File: config.mk
export PLATFORM = asap7
export DESIGN_NAME = write_back_buffer
export DESIGN_NICKNAME = d
export VERILOG_FILES = /design/src/rtl/write_back_buffer.sv
export SDC_FILE = /design/constraint.sdc
export NUM_CORES = 1
export LEC_CHECK = 0
export ABC_AREA = 0
export ABC_CLOCK_PERIOD_IN_PS = 300
export BUFFER_PORTS_ARGS = -buffer_cell BUFx2_ASAP7_75t_R
export CORE_MARGIN = 1
export CORE_UTILIZATION = 55
export CORNER = BC
export DETAILED_ROUTE_END_ITERATION = 12
export GPL_ROUTABILITY_DRIVEN = 1
export PLACE_DENSITY_LB_ADDON = 0.2
export SYNTH_ARGS = -nofsm -noshare
export SYNTH_HDL_FRONTEND = slang
export SYNTH_SLANG_ARGS = --single-unit
File: constraint.sdc
# times in ps, capacitances in fF
create_clock -name Clk -period 300 [get_ports Clk]
set_input_delay 45 -clock Clk [delete_from_list [all_inputs] [get_ports Clk]]
set_output_delay 45 -clock Clk [all_outputs]
set_load 0.5 [all_outputs]
File: src/rtl/write_back_buffer.sv
// Register write-back FIFO: queues datapath writes, retires one per cycle to the
// register file port, and forwards the youngest pending value to operand reads.
module write_back_buffer #(
  parameter int DEPTH = 4,
  parameter int CW    = 3
) (
  input  logic        Clk,
  input  logic        Rst,
  input  logic        InValid,
  input  logic [4:0]  InAddr,
  input  logic [31:0] InData,
  output logic        InReady,
  input  logic        Stall,
  output logic [4:0]  Awr,
  output logic [31:0] Din,
  output logic        WrEn,
  input  logic [4:0]  Adr1,
  input  logic [4:0]  Adr2,
  output logic        Hit1,
  output logic        Hit2,
  output logic [31:0] FwdData1,
  output logic [31:0] FwdData2,
  output logic [CW-1:0] Count
);

  localparam int AW = (DEPTH > 1) ? $clog2(DEPTH) : 1;

  logic [4:0]    r_addr [DEPTH];
  logic [31:0]   r_data [DEPTH];
  logic [AW-1:0] r_head;
  logic [AW-1:0] r_tail;
  logic [CW-1:0] r_count;

  logic w_full;
  logic w_empty;
  logic w_push;
  logic w_pop;

  assign w_full  = (r_count == CW'(DEPTH));
  assign w_empty = (r_count == '0);

  // A pop in the same cycle never frees space for that cycle's push.
  assign InReady = !w_full;
  // R0 writes complete the handshake but are never stored.
  assign w_push  = InValid && !w_full && (InAddr != 5'd0) && !Rst;
  assign w_pop   = !w_empty && !Stall;

  assign WrEn  = w_pop;
  assign Awr   = w_empty ? 5'd0  : r_addr[r_head];
  assign Din   = w_empty ? 32'd0 : r_data[r_head];
  assign Count = r_count;

  always_ff @(posedge Clk) begin
    if (Rst) begin
      r_head  <= '0;
      r_tail  <= '0;
      r_count <= '0;
    end else begin
      if (w_push) r_tail <= r_tail + AW'(1);
      if (w_pop)  r_head <= r_head + AW'(1);
      case ({w_push, w_pop})
        2'b10:   r_count <= r_count + CW'(1);
        2'b01:   r_count <= r_count - CW'(1);
        default: r_count <= r_count;
      endcase
    end
  end

  always_ff @(posedge Clk) begin
    if (w_push) begin
      r_addr[r_tail] <= InAddr;
      r_data[r_tail] <= InData;
    end
  end

  // Per-age match vectors: age 0 is the head (oldest), higher ages are younger.
  logic [AW-1:0]    w_slot [DEPTH];
  logic [DEPTH-1:0] w_vld;
  logic [DEPTH-1:0] w_m1;
  logic [DEPTH-1:0] w_m2;

  generate
    for (genvar gi = 0; gi < DEPTH; gi++) begin : g_age
      assign w_slot[gi] = r_head + AW'(gi);
      assign w_vld[gi]  = (CW'(gi) < r_count);
      assign w_m1[gi]   = w_vld[gi] && (Adr1 != 5'd0) && (r_addr[w_slot[gi]] == Adr1);
      assign w_m2[gi]   = w_vld[gi] && (Adr2 != 5'd0) && (r_addr[w_slot[gi]] == Adr2);
    end
  endgenerate

  logic        w_hit1;
  logic        w_hit2;
  logic [31:0] w_fwd1;
  logic [31:0] w_fwd2;

  // Scan oldest to youngest so the last match (youngest) wins.
  always_comb begin
    w_hit1 = 1'b0;
    w_hit2 = 1'b0;
    w_fwd1 = 32'd0;
    w_fwd2 = 32'd0;
    for (int i = 0; i < DEPTH; i++) begin
      if (w_m1[i]) begin
        w_hit1 = 1'b1;
        w_fwd1 = r_data[w_slot[i]];
      end
      if (w_m2[i]) begin
        w_hit2 = 1'b1;
        w_fwd2 = r_data[w_slot[i]];
      end
    end
  end

  assign Hit1     = w_hit1;
  assign Hit2     = w_hit2;
  assign FwdData1 = w_fwd1;
  assign FwdData2 = w_fwd2;

endmodule

Word-level counts from Yosys, hierarchy flattened
Memories as Yosys holds them, arrays and structs flattened. A register that Yosys moved wholly into a read port is not among the register bits.
Index checks and enable logic that the tools add are counted.

storage, ports and cells
  memories = 2
  logic and storage cells = 80
  bits in writable memories = 148
  register bits = 7
  input port bits = 51
  output and inout port bits = 108

cells by class
  $lt $le $gt $ge = 4
  equal/unequal tests = 11
  $add $sub $neg = 6
  reductions and logical operators = 29
  mux-type cells = 25

memories
  memory  words  width  read ports  clocked after memory_dff  wr ports  line  text
  r_data  4      32     4           1                         1         29    logic [31:0] r_data [DEPTH];
  r_addr  4      5      4           1                         1         28    logic [4:0] r_addr [DEPTH];

operators with widths
  kind                                                        number
  2-to-1 mux 32 bit                                           9
  == test 5 bit                                               8
  logical AND 1 bit                                           20
  nonzero test 5 bit                                          3
  2-to-1 mux 1 bit                                            10
  2-to-1 mux 2 bit                                            4
  less-than comparator 1 x 3 -> 1 bit (first input constant)  2
  less-than comparator 2 x 3 -> 1 bit (first input constant)  2
  case mux 3 bit (2 select lines)                             1
  2-to-1 mux 5 bit                                            1
  adder 2 x 1 -> 2 bit (second input constant)                2
  adder 2 bit (second input constant)                         2
  zero test 1 bit                                             4
  adder 3 x 1 -> 3 bit (second input constant)                1
  == test 3 bit (second input constant)                       1
  zero test 3 bit                                             1
  subtractor 3 x 1 -> 3 bit (second input constant)           1
  == test 2 x 1 -> 1 bit (second input constant)              1
  == test 2 bit (second input constant)                       1
  nonzero test 2 bit                                          1

Longest topological paths before layout
Gate-level depths: netlist (run 1).

  depth in word-level cells = 7
  depth in mapped cells = 11
  gate-level depth less buffers = 8

Least setup slack after synthesis (run 1)
No wires, ideal clock.

  kind = flip-flop to output port
  start point = register r_head[0]
  end point = output FwdData2[30]
  stages on the path, launching flop included = 11
  data required time = 255.0 ps
  arrival time = 271.9 ps
  path slack = -16.9 ps
  path buffers = 3
  path through = DFFHQNx1 BUFx6f BUFx6f OA211x2 NOR2x1 XNOR2x2 OR3x1 OR4x1 BUFx2 OA21x2 AO22x2

between the ends
  word-level cells in the longest chain between the ends = 7
  elaborated cells between the ends (all ways) = 14

RTL lines
  element                          line  text
  from (decl)                      30    logic [AW-1:0] r_head;
  from (signal assigned)           60    if (w_pop) r_head <= r_head + AW'(1);
  adder 2 x 1 -> 2 bit             84    assign w_slot[gi] = r_head + AW'(gi);
  memory (4 x 5 bit)               n/a
  == test 5 bit                    87    assign w_m2[gi] = w_vld[gi] && (Adr2 != 5'd0) && (r_addr[w_slot[gi]] == Adr2);
  logical AND 1 bit                87
  2-to-1 mux 32 bit (2 in series)  107   if (w_m2[i]) begin
  2-to-1 mux 32 bit *              107
  to (decl)                        22    output logic [31:0] FwdData2,

Every way passes the cells marked *; elsewhere a longest branch is shown, timed or not.

Worst setup path in the final report (run 1)
  start point = register r_head[0]
  end point = output FwdData2[16]

Same word-level chain as after synthesis.

==> metrics.md, run 1 <==
| Metric | Value |
|---|---|
| Status | finished, violations left |
| Violated checks | setup timing |
| Gp weighted congestion | 0.5920 |
| Final Cycle Share | 137.6% |
| Vias in the first global route | 16564 |
| Total CTS buffers | 17 |
| Total track usage | 13.87% |
| Core area | 382.1 um2 |
| Height of the die | 21.69 um |
| P per Cell Area | 23530 mW/mm2 |
| Top layer in use | M7 |
| H-tree depth | 4 |
| Crit end category | output pin |
| First-iteration detailed-routing DRC count | 453 |
| Fin nets | 2210 |
| Vias post-DR | 18702 |
| Hold Fails Final Rpt | 0 |
| Simple-Gate Fraction of Synth Area | 27.48% |
| Rel. slew slack | 65.35% |
| Most frequent cells in the layout | 336 x AO21x1, 251 x NOR2x1, 177 x BUFx2 |
| Avg Cell Area, Syn | 0.1111 um2 |
| Routed Antenna Nets | 0 |
| Clock latency on the worst-skew pair | 65 ps |
| Worst Skew | 4.050 ps |
| Filler instances | 2121 |
| Die width | 21.69 um |
| Share of layout cells above drive strength 1 | 44.66% |
| CP Class | register to output pin |
| Yosys synthesis warning count | 1 |
| DP Worst Slack | -38.84 ps |
| First-pass GRT wire length | 8505 um |
| CTS tree | done |
| Root Driver | BUFx4 |
| WL M3 | 2803 um |
| Power, Total | 5.863 mW |
| Register bit total from synthesis | 157 |
| Post-Route Utilization | 65.21% |
| Post-synth cell types | 34 |
| WL M2 | 2021 um |
| Register area share after synthesis | 21.48% |
| Commonest non-fill, non-tap cell in the layout | AO21x1 |
| # IOs | 159 |
| Largest net degree at the start of global routing | 65 |
| Post-placement cell area | 234.5 um2 |
| Main combinational cell family by area after synthesis | compound AO/OA/AOI/OAI gates |
| WP data required | 255 ps |
| Max clock buf depth | 2 |
| Critical Path Fanout Max | 15 |
| Starting Density | 55.78% |
| Max_cap viols | 0 |
| Compound-gate portion of the synthesized area | 38.92% |
| WP data arrival | 368 ps |
| HP Class | input port to register |
| DRC violations left | 0 |
| Port Buffers | 158 |
| Leakage | 188.4 nW |
| P&R area growth vs syn | 16.90% |
| Overflow after GRT | 0 |
| Adder-cell share of the synthesized area | 0% |
| Clk sinks | 157 |
| FMAX | 2.423 GHz |
| Initial DRT Pass Iterations | 5 |
| Routed vias/inst | 8.075 |
| Routed WL | 5659 um |
| Die area | 470.2 um2 |
| Design Area, Final | 249.2 um2 |
| Final worst setup slack | -112.7 ps |
| Slew of the pin with the lowest slew margin | 110.9 ps |
| # rows | 72 |
| Fraction of registers with async set/reset | 0% |
| Peak supply drop | 7.491 mV |
| Reg clk slew, reported paths | 15 ps |
| RSZ-0062 raised after global routing | true |
| Startpoint types | register |
| Most used flip-flop cell after synthesis | DFFHQNx1 |
| Drt wl/cell | 2.443 um |
| Final setup viols | 90 |
| Synthesized instance count | 1918 |
| M4 WL | 690 um |
| Final Max Tran Viols | 0 |
| Post-DP HPWL | 4028 um |
| Net Count, Synth | 1969 |
| # diodes | 0 |
| Min Tclk post-route | 412.7 ps |
| Post-synthesis xor/xnor area fraction | 3.236% |
| Mapped cell area | 213.1 um2 |
[synthesized netlist by cell type (2+ instances only)]
cell type  count  area, um2
XNOR2x2       22      3.528
AO21x1       355      31.06
AND2x2        97      8.486
NOR2x1       252      22.04
NAND2x1      163      14.26
OR4x1          4     0.4082
OA21x2        95      9.696
NAND3x1        2     0.3208
OAI21x1       12      1.400
BUFx6f         4     0.5832
OR2x2         26      2.274
AOI21x1       48      5.599
DFFHQNx1     157      45.78
AND3x1        14      1.225
OR5x1          3     0.3499
INVx2          2     0.1166
BUFx2        158      11.52
XOR2x2        21      3.368
AO31x2        32      7.465
AND4x1        37      3.776
AOI221x1       2     0.4082
AO22x2        42      6.124
INVx1        115      5.030
AO22x1        12      1.575
BUFx3         18      1.575
AO221x1        4     0.5832
AOI211x1       3     0.5249
OR3x1         57      4.986
OA211x2      156      18.20
[routing by layer]
metal	vias up	GRT usage, %
M1	7140	-
M2	10067	32.40
M3	1328	28.52
M4	161	3.137
M5	4	3.115
M6	2	0
M7	-	0
[cell families (layout without fill, tap and decap cells)]
kind of cell    after synthesis  in the layout
compound gates              763            763
buf+inv                     298            552
simple gates                657            657
flops                       157            157
xor+xnor                     43             43
[where the power goes]
group	switching [mW]	internal, mW	leakage (nW)
Clock	0.340	0.533	5.81
Sequential	0.301	1.17	23.4
Combinational	1.66	1.86	159
Total	2.30	3.56	188
[area by class of cell]
class | instances | area [um2] | share of cell area (%)
inverters | 117 | 5.205 | 2.089
repair buffers | 403 | 37.50 | 15.05
clock buffers | 25 | 5.497 | 2.206
clock inverters | 7 | 1.079 | 0.4330
well taps | 144 | 4.199 | 1.685
flip-flops and latches | 157 | 45.87 | 18.41
multi-input cells | 1463 | 149.8 | 60.13
[worst max-delay path, stage by stage, from the launching register on]
cell and delay (ps):
DFFHQNx3 53, BUFx3 21, BUFx6f 16, AND2x2 15, BUFx3 13, AOI21x1 11
AOI21x1 11, BUFx3 17, XNOR2x2 20, NAND2x1 8, OR4x2 37, BUFx6f 20
OA21x2 19, AO22x2 18, BUFx2 13
[through the flow]
step                      hold WS (ps)  TNS, ps  std cells
after global placement           49.39    -2117       2225
after floorplan                  46.57   -433.2       1918
after detailed placement         49.40    -2258       2225
final                            7.192    -7476       2316
after CTS                        3.081    -7097       2294
after global routing             2.286    -8362       2316
[sequential cells by signal, summed over array words and instances (netlist names), named ones only]
register,count
r_head,2
r_data,128
r_tail,2
Count,3
r_addr,20
[path summary, 6_finish.rpt]
kind | startpoint | end | slack (ps) | cells after the start
setup / recovery | r_head[0] | FwdData2[16] | -113 | 14
setup reg to reg | Count[1] | r_data[2][16] | 41 | 9
hold / removal | InData[1] | r_data[0][1] | 7 | 3
hold reg to reg | r_data[0][14] | r_data[0][14] | 50 | 2
[repair_timing]
| item | CTS | global route |
|---|---|---|
| endpoints found under the hold margin | 148 | 0 |
| pin swaps | 19 | 25 |
| cloned | 0 | 9 |
| hold buffers | 37 | 0 |
| setup endpoints to repair | 98 | 98 |
| setup buffers | 0 | 13 |
| gates resized for setup | 48 | 50 |
Note: power is estimated with default switching activity, not from simulation.
==> run 2, diff against run 1 <==
==> constraint.sdc (replaced) <==
# times in ps, capacitances in fF
create_clock -name Clk -period 300 [get_ports Clk]
set_input_delay 45 -clock Clk [delete_from_list [all_inputs] [get_ports Clk]]
set_output_delay 45 -clock Clk [all_outputs]
set_load 5 [all_outputs]
==> run 2 against run 1 <==
  * The run still ends with setup timing unresolved
  * Die area unchanged
  * Cell area increased by 0.70%
  * Hold slack improved by 1.0 ps
  * Via count decreased by 1.8%
  * Critical path type unchanged
==> metrics.md, run 2 (synthesis results as in run 1) <==
| Metric | Value |
|---|---|
| Max clock buf depth | 2 |
| Startpoint types | register |
| Largest Register | r_data |
| Worst hold slack | 8.201 ps |
| DP Cell Count | 2237 |
| Starting Density | 55.78% |
| Initial DRT Pass Iterations | 4 |
| Total track usage | 13.83% |
| H-tree depth | 4 |
| RSZ-0062 raised after global routing | true |
| Slew of the pin with the lowest slew margin | 211.0 ps |
| DP Worst Slack | -56.53 ps |
| Core area | 382.1 um2 |
| Violated checks | setup timing |
| DRC violations left | 0 |
| P per Cell Area | 24530 mW/mm2 |
| Switch Pwr | 2.518 mW |
| Peak supply drop | 8.428 mV |
| Overflow after GRT | 0 |
| Root Driver | BUFx4 |
| Critical Path Most Common Cell | AND2x2 |
| Gp weighted congestion | 0.5818 |
| Slowest stage cell, crit path | DFFHQNx3 |
| Clock Power Share | 13.9% |
| Hold Fails Final Rpt | 0 |
| # rows | 72 |
| Die width | 21.69 um |
| Routed Antenna Nets | 0 |
| P&R area growth vs syn | 17.71% |
| Clock latency on the worst-skew pair | 64 ps |
| Final worst setup slack | -124.8 ps |
| Critical path, cell by cell | BUFx4, AND2x2, AOI21x1, AND2x2, AO21x1, AND2x2, AO31x2, OA211x2, BUFx2 |
| Vias in the first global route | 16402 |
| # diodes | 0 |
| Largest net degree at the start of global routing | 77 |
| Port Buffers | 158 |
| Internal | 3.637 mW |
| CP Class | register to output pin |
| WP data required | 255 ps |
| Crit end category | output pin |
| Final Cycle Share | 141.6% |
| First-iteration detailed-routing DRC count | 445 |
| Leakage | 190.6 nW |
| Post-CTS Repair Setup Buffers | 0 |
| Sw frac | 40.91% |
| Total CTS buffers | 17 |
| Filler instances | 2170 |
| Critical Path Fanout Max | 75 |
| Final Non-Filler Cells | 2306 |
| Post-DP HPWL | 3976 um |
| Logic pwr share | 62.3% |
| Routed vias/inst | 7.968 |
| Routed WL | 5522 um |
| Fin nets | 2200 |
| Die area | 470.2 um2 |
| Seq pwr share | 23.8% |
| Max reg flops | 128 |
| Status | finished, violations left |
| Commonest non-fill, non-tap cell in the layout | AO21x1 |
| Share of layout cells above drive strength 1 | 44.22% |
| Clk sinks | 157 |
| Reg clk slew, reported paths | 14 ps |
| WP data arrival | 380 ps |
| Final Max Tran Viols | 0 |
| Worst Skew | 3.265 ps |
| CTS tree | done |
| Height of the die | 21.69 um |
| Most frequent cells in the layout | 342 x AO21x1, 249 x NOR2x1, 167 x BUFx3 |
| Vias post-DR | 18374 |
| Design Area, Final | 250.9 um2 |
| HP Class | input port to register |
| Power, Total | 6.154 mW |
| Rel. slew slack | 34.05% |
| Final setup viols | 97 |
| # IOs | 159 |
| FMAX | 2.354 GHz |
| Max_cap viols | 0 |
| Min Tclk post-route | 424.8 ps |
| Drt wl/cell | 2.395 um |
| Post-placement cell area | 236.5 um2 |
| First-pass GRT wire length | 8473 um |
| Flop2flop setup slack | 39 ps |
| Max incr delay on CP | 58 ps |
## run 2: layout make-up
class	count	area (um2)	area share (%)
clock buffers	22	4.943	1.970
well taps	144	4.199	1.674
clock inverters	10	1.268	0.5056
inverters	117	5.176	2.063
flip-flops and latches	157	45.85	18.28
repair buffers	393	39.45	15.73
multi-input cells	1463	150.0	59.79
## run 2: layer usage
layer,GRT usage (%),wire length [um],vias to the layer above
M5,2.539,117,0
M7,0,0,-
M1,-,-,7120
M6,0,0,0
M2,31.75,1974,9888
M4,3.178,655,141
M3,29.30,2775,1225
## run 2: what timing repair did
action / in CTS / in global routing
hold endpoints to repair: 148 / 0
endpoints found under the setup margin: 98 / 98
pin swaps: 13 / 20
hold buffers: 37 / 0
gates resized for setup: 100 / 111
## run 2: final timing paths
kind                            depth (start not counted)          from             to
worst max-delay path                                    9     r_head[0]   FwdData1[17]
worst min-delay path                                    3     InData[8]   r_data[3][8]
worst max register to register                          9      Count[1]  r_data[1][19]
worst min register to register                          2  r_data[0][9]   r_data[0][9]
## run 2: critical path: cells and delay by family, from the launching register on
family / cells / cell delay [ps]
buf+inv: 2 / 57
compound gates: 4 / 59
simple gates: 3 / 80
flops: 1 / 58
## run 2: power groups by stage
stage	Sequential, mW	Combinational, mW	Clock (mW)
after floorplan	1.47	2.97	0
after global placement	1.48	3.59	0
after detailed placement	1.49	3.63	0
after CTS	1.46	3.76	0.861
after global routing	1.48	3.96	0.887
final	1.46	3.84	0.856
## run 2: through the flow
step,setup TNS [ps],utilization [%]
final,-8118,65.66
after global routing,-9120,65.66
after CTS,-8181,64.94
after detailed placement,-3111,61.89
after global placement,-2955,61.89
after floorplan,-885.1,-
==> run 3, diff against run 2 <==
CELL_PAD_IN_SITES_DETAIL_PLACEMENT = 1   (was default)
CELL_PAD_IN_SITES_GLOBAL_PLACEMENT = 1   (was default)
CORE_UTILIZATION = 43   (was 55)
==> run 3 against run 2 <==
  * The flow still finishes with violations (setup timing)
  * Critical path depth up 2
  * Fmax is 6.3% lower
  * Combinational power increased by 8.3%
  * Clock skew rose by 2.5 ps
  * Hold slack got worse by 5.1 ps
  * Die area grew 25%
  * Clock power grew 31%
  * Sequential power barely moved
  * Worst setup slack got worse by 28 ps
  * Sequential share of layout area is 1.0 points lower
  * Sequential cell count unchanged
  * Non-clock buffer count rose by 60
==> metrics.md, run 3 (synthesis results as in run 1) <==
| Metric | Value |
|---|---|
| Status | finished, violations left |
| Violated checks | setup timing |
| Rel. slew slack | 24.88% |
| Reg clk slew, reported paths | 11 ps |
| Total track usage | 12.91% |
| Total CTS buffers | 17 |
| Crit end category | output pin |
| P per Cell Area | 25350 mW/mm2 |
| Post-DP HPWL | 4597 um |
| Max reg flops | 128 |
| CP Class | register to output pin |
| Max_cap viols | 0 |
| Core area | 491.4 um2 |
| P&R area growth vs syn | 24.88% |
| Worst Skew | 5.805 ps |
| Max clock buf depth | 2 |
| # IOs | 159 |
| HP Class | input port to register |
| H-tree depth | 4 |
| Final setup viols | 98 |
| Critical R2R Capture | r_data[1][19] |
| Startpoint types | register |
| Height of the die | 24.26 um |
| Seq pwr share | 21.8% |
| Routed WL | 6823 um |
| FMAX | 2.207 GHz |
| Root Driver | BUFx8 |
| Clock latency on the worst-skew pair | 62 ps |
| Internal | 4.060 mW |
| Worst path depth | 11 |
| Slowest stage cell, crit path | DFFHQNx3 |
| First-pass GRT wire length | 9560 um |
| Vias post-DR | 19216 |
| Die width | 24.26 um |
| Routed Antenna Nets | 0 |
| Worst hold slack | 3.134 ps |
| Routed vias/inst | 8.054 |
| Leakage | 214.3 nW |
| Drt wl/cell | 2.860 um |
| Fin nets | 2260 |
| Gp weighted congestion | 0.5906 |
| Port Buffers | 158 |
| Overflow after GRT | 0 |
| Logic pwr share | 61.6% |
| Worst r2r src | Count[1] |
| WP data arrival | 408 ps |
| Post-Route Utilization | 54.17% |
| Hold Path Cell Cnt | 3 |
| Starting Density | 43.38% |
| Hold Fails Final Rpt | 0 |
| Filler instances | 3563 |
| Final Max Tran Viols | 0 |
| Final Cycle Share | 151.1% |
| FF-to-FF path depth | 10 |
| Max incr delay on CP | 49 ps |
| Hold Path Origin | InData[5] |
| Largest Register | r_data |
| RSZ-0062 raised after global routing | true |
| Buf/Inv on CP | 4 |
| Clock Power Share | 16.5% |
| Vias in the first global route | 17631 |
| Peak supply drop | 6.691 mV |
| Most frequent cells in the layout | 345 x AO21x1, 248 x NOR2x1, 183 x BUFx3 |
| Initial DRT Pass Iterations | 4 |
| Min Tclk post-route | 453.2 ps |
| Clk sinks | 157 |
| Flop2flop setup slack | 15 ps |
| Switch Pwr | 2.686 mW |
| Sw frac | 39.81% |
| Die area | 588.7 um2 |
| Largest net degree at the start of global routing | 92 |
| Critical path, cell by cell | BUFx3, BUFx12f, BUFx8, AND2x4, AOI21x1, AND2x2, AO21x1, AND2x2, AO31x2, OA211x2, BUFx3 |
| First-iteration detailed-routing DRC count | 382 |
| DP Worst Slack | -61.10 ps |
| Critical Path Fanout Max | 81 |
| Final worst setup slack | -153.2 ps |
| Slew of the pin with the lowest slew margin | 240.4 ps |
| Share of layout cells above drive strength 1 | 46.53% |
| Power, Total | 6.746 mW |
| # rows | 82 |
| Worst Hold Path EP | r_data[2][5] |
| CTS tree | done |
| WP data required | 255 ps |
| Largest delay share family, worst path | simple AND/OR/NAND/NOR gates |
| DRC violations left | 0 |
| # diodes | 0 |
| Commonest non-fill, non-tap cell in the layout | AO21x1 |
## run 3: cell type report
| type | count | area [um2] | share of cell area, % |
|---|---|---|---|
| Clock buffer | 25 | 7.392 | 2.777 |
| Tap cell | 164 | 4.782 | 1.797 |
| Clock inverter | 7 | 0.8894 | 0.3341 |
| Inverter | 117 | 5.249 | 1.972 |
| Multi-Input combinational cell | 1463 | 152.1 | 57.16 |
| Sequential cell | 157 | 45.85 | 17.23 |
| Timing Repair Buffer | 453 | 49.86 | 18.73 |
## run 3: metrics by stage
step / std cells / area (um2) / setup TNS [ps]
6_report: 2386 / 266.2 / -9078
5_1_grt: 2386 / 266.2 / -9671
4_1_cts: 2354 / 253.6 / -8635
3_5_place_dp: 2281 / 238.6 / -3502
3_3_place_gp: 2281 / 238.6 / -3271
2_1_floorplan: 1918 / 214.2 / -885.1
## run 3: worst min-delay path, stage by stage
cell and delay, ps:
BUFx2 14, INVx1 8, AOI21x1 7
## run 3: timing repair
action	in CTS	in global routing
pin swaps	9	37
hold buffers	30	1
cloned	4	20
setup buffers	7	11
gates resized for setup	145	267
setup endpoints to repair	98	98
endpoints found under the hold margin	112	1
## run 3: power by group through the flow
stage	Sequential (mW)	Clock [mW]	Combinational, mW
6_report	1.47	1.12	4.16
3_5_place_dp	1.48	0	3.74
4_1_cts	1.46	1.13	3.80
2_1_floorplan	1.47	0	2.97
5_1_grt	1.49	1.15	4.30
3_3_place_gp	1.48	0	3.70
## run 3: how the worst max path moves through the flow
stage,start,end
final,r_head[0],FwdData1[16]
after floorplan,r_head[0],FwdData2[10]
after global routing,r_head[0],FwdData1[16]
after CTS,r_head[0],FwdData1[14]
after global placement,r_head[0],FwdData2[25]
after detailed placement,r_head[0],FwdData2[26]
## run 3: per-layer routing
metal,routed length [um],up-vias,track usage (%)
M1,-,7240,-
M3,3509,1107,28.45
M6,0,0,0
M7,0,-,0
M4,628,130,2.476
M2,2557,10739,29.08
M5,128,0,2.083
